### config.mk
export PLATFORM = ihp-sg13g2
export DESIGN_NAME = payload_dispatcher
export DESIGN_NICKNAME = d
export VERILOG_FILES = /design/src/rtl/payload_pkg.sv /design/src/rtl/payload_obuf.sv /design/src/rtl/payload_dispatcher.sv
export SDC_FILE = /design/constraint.sdc
export NUM_CORES = 1
export LEC_CHECK = 0
export BUFFER_PORTS_ARGS = -buffer_cell sg13g2_buf_2
export CORE_MARGIN = 25
export CORE_UTILIZATION = 23
export DETAILED_ROUTE_END_ITERATION = 7
export GPL_ROUTABILITY_DRIVEN = 0
export HOLD_SLACK_MARGIN = 0.12
export PLACE_DENSITY_LB_ADDON = 0.25
export SLEW_MARGIN = 0
export SYNTH_ARGS = -nofsm -noshare
export SYNTH_HDL_FRONTEND = slang
export SYNTH_SLANG_ARGS = --single-unit
export TNS_END_PERCENT = 5
### constraint.sdc
create_clock -name clk -period 1.9 [get_ports clk]
set_input_delay 0.38 -clock clk [delete_from_list [all_inputs] [get_ports clk]]
set_output_delay 0.38 -clock clk [all_outputs]
set_load 0.005 [all_outputs]
### src/rtl/payload_pkg.sv
// Shared types for the payload dispatcher: control FSM states and the buffered beat.
package payload_pkg;

    localparam int DATA_W = 32;

    typedef enum logic [1:0] {
        IDLE   = 2'd0,
        STREAM = 2'd1,
        DROP   = 2'd2
    } state_e;

    typedef struct packed {
        logic [DATA_W-1:0] data;
        logic              last;
    } beat_t;

endpackage

### src/rtl/payload_obuf.sv
// Single-entry output register holding one beat plus its destination; drives the per-PE valids.
// With PAYLOAD_DISPATCH_BCAST_EN a beat may target every PE and drains once all PEs have taken it.
module payload_obuf
    import payload_pkg::*;
#(
    parameter int NUM_PE  = 10,
    parameter int PE_ID_W = $clog2(NUM_PE)
) (
    input  logic               clk,
    input  logic               rst_n,
    input  logic               load,
    input  beat_t              load_beat,
    input  logic [PE_ID_W-1:0] load_dest,
`ifdef PAYLOAD_DISPATCH_BCAST_EN
    input  logic               load_bcast,
`endif
    input  logic [NUM_PE-1:0]  out_ready,
    output logic [NUM_PE-1:0]  out_valid,
    output beat_t              beat_q,
    output logic               vld_q,
    output logic               drain,
    output logic               space_ok
);

    localparam logic [NUM_PE-1:0] ONE = {{(NUM_PE-1){1'b0}}, 1'b1};

    logic               vld_d;
    beat_t              beat_d;
    logic [PE_ID_W-1:0] dest_q, dest_d;
    logic [NUM_PE-1:0]  onehot, accepted;

    assign onehot   = vld_q ? (ONE << dest_q) : '0;
    assign accepted = out_valid & out_ready;
    assign space_ok = !vld_q || drain;

`ifdef PAYLOAD_DISPATCH_BCAST_EN
    logic              bcast_q, bcast_d;
    logic [NUM_PE-1:0] taken_q, taken_d;

    // A broadcast beat stays until the union of earlier and current takers covers every PE.
    assign out_valid = (vld_q && bcast_q) ? ~taken_q : onehot;
    assign drain     = vld_q && (bcast_q ? &(taken_q | accepted) : |accepted);
`else
    assign out_valid = onehot;
    assign drain     = |accepted;
`endif

    always_comb begin
        vld_d  = vld_q;
        beat_d = beat_q;
        dest_d = dest_q;
`ifdef PAYLOAD_DISPATCH_BCAST_EN
        bcast_d = bcast_q;
        taken_d = drain ? '0 : (taken_q | accepted);
`endif
        if (drain) vld_d = 1'b0;
        if (load) begin
            vld_d  = 1'b1;
            beat_d = load_beat;
            dest_d = load_dest;
`ifdef PAYLOAD_DISPATCH_BCAST_EN
            bcast_d = load_bcast;
            taken_d = '0;
`endif
        end
    end

    // NOTE: sequential state uses non-blocking assignments so every flop samples pre-edge values.
    always_ff @(posedge clk or negedge rst_n) begin
        if (!rst_n) begin
            vld_q  <= 1'b0;
            beat_q <= '0;
            dest_q <= '0;
`ifdef PAYLOAD_DISPATCH_BCAST_EN
            bcast_q <= 1'b0;
            taken_q <= '0;
`endif
        end else begin
            vld_q  <= vld_d;
            beat_q <= beat_d;
            dest_q <= dest_d;
`ifdef PAYLOAD_DISPATCH_BCAST_EN
            bcast_q <= bcast_d;
            taken_q <= taken_d;
`endif
        end
    end

endmodule

### src/rtl/payload_dispatcher.sv
// Routes a serialized packet stream to one of NUM_PE processing elements, locking the destination per packet.
// Define PAYLOAD_DISPATCH_BCAST_EN to treat an all-ones destination as a broadcast to every PE.
module payload_dispatcher
    import payload_pkg::*;
#(
    parameter int NUM_PE  = 10,
    parameter int PE_ID_W = $clog2(NUM_PE),
    parameter int CNT_W   = 16
) (
    input  logic               clk,
    input  logic               rst_n,
    input  logic               in_valid,
    output logic               in_ready,
    input  logic [DATA_W-1:0]  in_data,
    input  logic [PE_ID_W-1:0] in_dest,
    input  logic               in_last,
    output logic [NUM_PE-1:0]  out_valid,
    input  logic [NUM_PE-1:0]  out_ready,
    output logic [DATA_W-1:0]  out_data,
    output logic               out_last,
    output logic               busy,
    output logic               err_dest,
    output logic [CNT_W-1:0]   pkt_cnt
);

    localparam logic [PE_ID_W:0] NUM_PE_EXT = NUM_PE[PE_ID_W:0];

    state_e             state_q, state_d;
    logic [PE_ID_W-1:0] dest_q, dest_d, load_dest;
    logic               err_q, err_d;
    logic [CNT_W-1:0]   cnt_q, cnt_d;

    logic  load, accept, hdr_ok, obuf_vld, drain, space_ok;
    beat_t obuf_beat, in_beat;

`ifdef PAYLOAD_DISPATCH_BCAST_EN
    logic load_bcast;
    assign load_bcast = (state_q == IDLE) ? &in_dest : &dest_q;
    assign hdr_ok     = ({1'b0, in_dest} < NUM_PE_EXT) || (&in_dest);
`else
    assign hdr_ok     = {1'b0, in_dest} < NUM_PE_EXT;
`endif

    // While dropping, beats never touch the output register, so the stream is never stalled.
    assign in_ready = (state_q == DROP) || space_ok;
    assign accept   = in_valid && in_ready;
    assign in_beat  = '{data: in_data, last: in_last};

    always_comb begin
        state_d   = state_q;
        dest_d    = dest_q;
        err_d     = 1'b0;
        load      = 1'b0;
        load_dest = dest_q;
        cnt_d     = cnt_q + ((drain && obuf_beat.last) ? CNT_W'(1) : CNT_W'(0));
        case (state_q)
            IDLE: if (accept) begin
                dest_d = in_dest;
                if (hdr_ok) begin
                    load      = 1'b1;
                    load_dest = in_dest;
                    state_d   = in_last ? IDLE : STREAM;
                end else begin
                    err_d   = 1'b1;
                    state_d = in_last ? IDLE : DROP;
                end
            end
            STREAM: if (accept) begin
                load = 1'b1;
                if (in_last) state_d = IDLE;
            end
            DROP: if (accept && in_last) state_d = IDLE;
            default: state_d = IDLE;
        endcase
    end

    always_ff @(posedge clk or negedge rst_n) begin
        if (!rst_n) begin
            state_q <= IDLE;
            dest_q  <= '0;
            err_q   <= 1'b0;
            cnt_q   <= '0;
        end else begin
            state_q <= state_d;
            dest_q  <= dest_d;
            err_q   <= err_d;
            cnt_q   <= cnt_d;
        end
    end

    payload_obuf #(
        .NUM_PE  (NUM_PE),
        .PE_ID_W (PE_ID_W)
    ) u_obuf (
        .clk       (clk),
        .rst_n     (rst_n),
        .load      (load),
        .load_beat (in_beat),
        .load_dest (load_dest),
`ifdef PAYLOAD_DISPATCH_BCAST_EN
        .load_bcast(load_bcast),
`endif
        .out_ready (out_ready),
        .out_valid (out_valid),
        .beat_q    (obuf_beat),
        .vld_q     (obuf_vld),
        .drain     (drain),
        .space_ok  (space_ok)
    );

    assign out_data = obuf_beat.data;
    assign out_last = obuf_beat.last && obuf_vld;
    assign busy     = (state_q != IDLE);
    assign err_dest = err_q;
    assign pkt_cnt  = cnt_q;

endmodule
==> results of run 1 <==
[routing by layer]
layer	vias to the layer above	track usage
Metal1	1187	-
Metal2	974	0.0978
Metal3	8	0.0690
Metal4	0	0
Metal5	-	0
[cells in the final DEF (no fill, tap or decap), drive strengths merged]
master / instances
a221oi: 5
nand3: 12
nor3: 4
nand2b: 3
a21oi: 1
nand4: 14
or4: 3
a22oi: 4
nand3b: 1
mux2: 41
dfrbpq: 61
inv: 13
nor2b: 2
nand2: 9
and2: 11
nor2: 11
buf: 156
and4: 4
and3: 8
o21ai: 3
xnor2: 16
a21o: 1
[stage by stage]
step	cells	setup WS [ns]
after global placement	363	0.280
final	383	0.188
after floorplan	272	0.488
after detailed placement	363	0.247
after global routing	383	0.0257
after CTS	383	0.0639
[path summary, 6_finish.rpt]
path | from | endpoint | slack (ns) | cells past startpoint
worst max register to register | u_obuf.vld_q | u_obuf.beat_q[26] | 0.35 | 7
max in group asynchronous | rst_n | u_obuf.beat_q[22] | 1.12 | 3
worst min register to register | pkt_cnt[15] | pkt_cnt[15] | 0.28 | 1
worst min-delay path | in_data[20] | u_obuf.beat_q[21] | 0.27 | 2
worst max-delay path | u_obuf.dest_q[1] | in_ready | 0.19 | 5
min in group asynchronous | rst_n | u_obuf.beat_q[17] | 0.33 | 1
[flip-flops by register name, summed over array words and instances, names as in the netlist]
name / flops
u_obuf.beat_q: 33
pkt_cnt: 16
dest_q: 4
u_obuf.dest_q: 4
state_q: 2
err_dest: 1
u_obuf.vld_q: 1
[worst max-delay path, stage by stage, from the launching register on]
cell,delay [ns]
sg13g2_dfrbpq_2,0.23
sg13g2_mux2_1,0.18
sg13g2_and3_1,0.10
sg13g2_or4_1,0.29
sg13g2_and2_2,0.16
sg13g2_buf_2,0.09
[timing repair]
action                     in CTS  in global routing
gates resized for setup         0                  2
hold buffers                    0                  0
setup endpoints to repair       0                  1
[where the power goes]
part | switching, W | total, W | internal [W]
clock network | 0.000468 | 0.00173 | 0.00126
logic | 0.000674 | 0.00157 | 0.000891
registers | 0.000216 | 0.00268 | 0.00247
total | 0.00136 | 0.00598 | 0.00462
[cell type report]
cell class                      instances  area share
Timing Repair Buffer                  139       0.181
Clock inverter                          3     0.00232
Clock buffer                           17       0.106
Inverter                               10     0.00772
Multi-Input combinational cell        153       0.278
Sequential cell                        61       0.424
[cell families (layout without fill, tap and decap cells)]
| group | count (synthesis) | in the layout |
|---|---|---|
| buffers and inverters | 58 | 169 |
| xor gates and xnor gates | 16 | 16 |
| DFF | 61 | 61 |
| muxes | 41 | 41 |
| and+or+nand+nor | 82 | 82 |
| AOI/OAI and AO/OA | 14 | 14 |
==> impl_metrics.toml, run 1 <==
[status]
run_status = "complete, but fails checks"
violations = "max-fanout violations"

[power]
power.static_leakage_nw = 1060
worst_ir_drop_vdd_uv = 7460
fin_total_pwr_w = 0.00598
powerDensity_nw_per_um2 = 848

[critical_path]
crit_path_max_fanout = 7
endpoint_kind = "output pin"
cp_required_ns = 1.52
crit_path_arrival_time_ns = 1.33
critical_path_class = "flop to output pin"
kind_of_start_point_of_the_critical_path = "flop"

[cells_and_area]
fillerInstances = 1556
area_growth_syn_to_layout_pct = 28.1
register_area_um2 = 2990
antennaDiodeCount = 0
fraction_of_the_core_area_covered_by_cells_at_the_end_of_the_flow = 0.303
proportion_of_layout_cells_with_a_drive_suffix_above_1 = 0.376
final_net_count = 432
finish.instance_area_um2 = 7050
multi_input_comb_area_um2 = 1960

[die]
row_count = 40
core_um2 = 23300
nWellTaps = 0
fp.dieH_um = 205
pin_count = 112
dieArea_um2 = 41900
die_width_um = 205
initial_utilization = 0.236

[clocking]
clk_path_buf_depth = 2
cts_post_setup_buffers_inserted = 0
cts.sink_count = 61
ctsRootBufferMaster = "sg13g2_buf_8"
tritoncts.num_buffers = 17
clk_latency_worst_skew_pair_ns = 0.29
cts_tree = "done"
htreeDepth = 4
cts.clk_slew.worst_paths_ns = 0.03

[logic_synthesis]
share_of_synthesized_cell_area_in_and_or_nand_and_nor_gates = 0.147
synthCells = 272
muxShareOfSynthArea = 0.137
yosys.area_share.xor_xnor = 0.0422
post_synthesis_instance_area_um2 = 5500
yosysTopAreaCell = "sg13g2_dfrbpq_1"
number_of_different_library_cells_in_the_post_synthesis_netlist = 27
synthesis.nets = 322
most_used_flip_flop_cell_after_synthesis = "sg13g2_dfrbpq_1"
synth_comb_area_leader = "simple AND/OR/NAND/NOR gates"
post-synth-top-count-cell = "sg13g2_dfrbpq_1"
area_fraction_in_compound_gates_after_synthesis = 0.0300
synth_area_leaders = "sg13g2_dfrbpq_1, sg13g2_mux2_1, sg13g2_buf_1, sg13g2_xnor2_1, sg13g2_nand4_1"
yosys-top-cells-count = "sg13g2_dfrbpq_1, sg13g2_buf_1, sg13g2_mux2_1, sg13g2_xnor2_1, sg13g2_nand4_1"
synth_top_cell_area_share = 0.543
flop_and_latch_count_out_of_synthesis = 61
synth-seq-area-share = 0.543
ys.warnings.count = 1
synth_area_per_cell_um2 = 20.2

[sta]
maxSlewHeadroom = 0.886
timing.hold.ws_ns = 0.274
timing_max_transition_violations_final = 0
totalNegativeSetupSlack_ns = 0
finalCriticalPeriod_ns = 1.71
maxClockFrequency_ghz = 0.584
fin_skew_ns = 0.00313
hold_viol_final = 0
max_slew.worst_pin.slew_ns = 0.286
unrepaired_setup_endpoints_after_global_routing = "no"
final-setup-viol-count = 0
fin_crit_sh = 0.901
pins_over_their_fanout_limit = 1

[global_routing]
global_route_wire_length_before_repair_um = 18200
global_route.overflow_total = 0
grt_pass1_vias = 2504
total_global_routing_track_utilization = 0.0410
grt_start_max_net_pins = 17
number_of_antenna_violations_at_the_first_check_in_global_routing = 0

[routing]
vias = 2169
dr_wl_metal4_um = 47
drc = 0
wirelength_um = 12200
route.detailed.vias_per_inst = 5.66
drt_iter0_drc = 99
top_layer_used = "Metal4"
length_of_the_first_detailed_routing_pass_in_iterations = 4
ant_nets = 0
detail_route.wirelength.metal2_um = 6470
average_detailed_routed_wire_length_per_instance_um = 31.8
metal3WireLength_um = 5660

[run]
drv_cap = 0

[placement]
postPlaceCellArea_um2 = 6280
port_buffers = 111
dp_hpwl_um = 10100

[worst_hold_path]
hold_path_class = "input port to flop"
Note: power is estimated with default switching activity, not from simulation.
==> inputs of run 2 (changes only) <==
- CELL_PAD_IN_SITES_DETAIL_PLACEMENT: not set -> 1
- CELL_PAD_IN_SITES_GLOBAL_PLACEMENT: not set -> 2
- MAX_ROUTING_LAYER: not set -> Metal4
==> impl_metrics.toml, run 2 (synthesized netlist as in run 1, its figures left out) <==
[sta]
unrepaired_setup_endpoints_after_global_routing = "no"
totalNegativeSetupSlack_ns = 0
max_slew.worst_pin.slew_ns = 0.295
finalCriticalPeriod_ns = 1.75
final-setup-viol-count = 0
fin_crit_sh = 0.923
hold_viol_final = 0
maxClockFrequency_ghz = 0.570
timing_max_transition_violations_final = 0
setup_slack_ns = 0.145
maxSlewHeadroom = 0.882
pins_over_their_fanout_limit = 1
fin_skew_ns = 0.00712

[routing]
ant_nets = 0
drc = 0
vias = 2193
route.detailed.vias_per_inst = 5.70
length_of_the_first_detailed_routing_pass_in_iterations = 4
average_detailed_routed_wire_length_per_instance_um = 33.6
wirelength_um = 12900
drt_iter0_drc = 101

[global_routing]
global_route_wire_length_before_repair_um = 19400
total_global_routing_track_utilization = 0.0589
global_route.overflow_total = 0
number_of_antenna_violations_at_the_first_check_in_global_routing = 0
grt_start_max_net_pins = 17
grt_pass1_vias = 2573

[clocking]
cts_tree = "done"
htreeDepth = 4
count_of_hold_buffers_inserted_by_post_cts_repair = 0
clk_path_buf_depth = 2
ctsRootBufferMaster = "sg13g2_buf_8"
cts.sink_count = 61
clk_latency_worst_skew_pair_ns = 0.29
tritoncts.num_buffers = 17
cts.clk_slew.worst_paths_ns = 0.03

[cells_and_area]
final_net_count = 434
final_common_cell = "sg13g2_buf_2"
largest_reg_flops = 33
max_flop_register = "u_obuf.beat_q"
fillerInstances = 1649
proportion_of_layout_cells_with_a_drive_suffix_above_1 = 0.364
finish.instance_area_um2 = 7050
layout_common_cells = "sg13g2_buf_2, sg13g2_dfrbpq_1, sg13g2_mux2_1, sg13g2_buf_1"
register_area_um2 = 2990
antennaDiodeCount = 0
multi_input_comb_area_um2 = 1960
area_growth_syn_to_layout_pct = 28.0

[critical_path]
critical_path_class = "flop to output pin"
setup.worst_path.start = "u_obuf.vld_q"
kind_of_start_point_of_the_critical_path = "flop"
endpoint_kind = "output pin"
cp_required_ns = 1.52
crit_path_arrival_time_ns = 1.37
crit_path_max_fanout = 7
regToRegStartpoint = "u_obuf.vld_q"

[placement]
place_worst_setup_slack_ns = 0.180
postPlaceCellArea_um2 = 6260
port_buffers = 111
dp_hpwl_um = 10600

[die]
core_um2 = 23300
initial_utilization = 0.236
dieArea_um2 = 41900
nWellTaps = 0
pin_count = 112
row_count = 40
fp.dieH_um = 205
die_width_um = 205

[worst_hold_path]
hold_path_class = "input port to flop"
worst_min_path_start = "in_data[22]"

[power]
powerDensity_nw_per_um2 = 850
worst_ir_drop_vdd_uv = 4240
power.static_leakage_nw = 1040
fin_total_pwr_w = 0.00599

[status]
run_status = "complete, but fails checks"
violations = "max-fanout violations"

[run]
drv_cap = 0
==> run 2: cell types whose count changed in the layout (fill, tap and decap cells not counted) <==
cell          change
sg13g2_buf_4      -2
sg13g2_buf_2      -2
sg13g2_buf_1      +6
==> run 2: final cells by class <==
type,count,share of cell area
sequential,61,0.424
multi-input combinational,153,0.278
timing repair buffer,141,0.181
clock buffer,17,0.106
inverter,10,0.00773
clock inverter,3,0.00232
==> run 2: report_power, final <==
group / internal, W / switching, W / total, W
logic: 0.000886 / 0.000682 / 0.00157
clock network: 0.00126 / 0.000476 / 0.00174
registers: 0.00247 / 0.000218 / 0.00268
==> run 2: path summary, 6_finish.rpt <==
| kind | cells past startpoint | endpoint | slack, ns |
|---|---|---|---|
| max reg2reg | 7 | u_obuf.beat_q[1] | 0.24 |
| max | 6 | in_ready | 0.15 |
| min reg2reg | 1 | pkt_cnt[15] | 0.28 |
| min in group asynchronous | 1 | pkt_cnt[13] | 0.29 |
| max in group asynchronous | 3 | u_obuf.beat_q[16] | 1.07 |
| min | 2 | u_obuf.beat_q[23] | 0.28 |
==> run 2: critical path: stages, from the launching register on <==
cell	delay (ns)
sg13g2_dfrbpq_1	0.24
sg13g2_nor2b_2	0.17
sg13g2_buf_1	0.10
sg13g2_and3_1	0.13
sg13g2_or4_1	0.18
sg13g2_and2_2	0.18
sg13g2_buf_2	0.10
==> run 2: per-layer routing <==
metal   up-vias  track usage  routed length [µm]
Metal2     1000        0.101                6890
Metal4        0            0                   6
Metal1     1189            -                   -
Metal5        -            -                   0
Metal3        4       0.0724                6030
==> run 2: repair_timing <==
action / in CTS / in global routing
setup buffers: 0 / 2
endpoints found under the setup margin: 0 / 1
endpoints found under the hold margin: 0 / 0
gates resized for setup: 0 / 2
==> run 2: stage by stage <==
| step | util | std cells | hold slack [ns] |
|---|---|---|---|
| after detailed placement | 0.269 | 363 | 0.276 |
| final | 0.302 | 385 | 0.277 |
| after CTS | 0.302 | 383 | 0.244 |
| after global routing | 0.302 | 385 | 0.241 |
| after floorplan | - | 272 | 0.268 |
| after global placement | 0.269 | 363 | 0.276 |
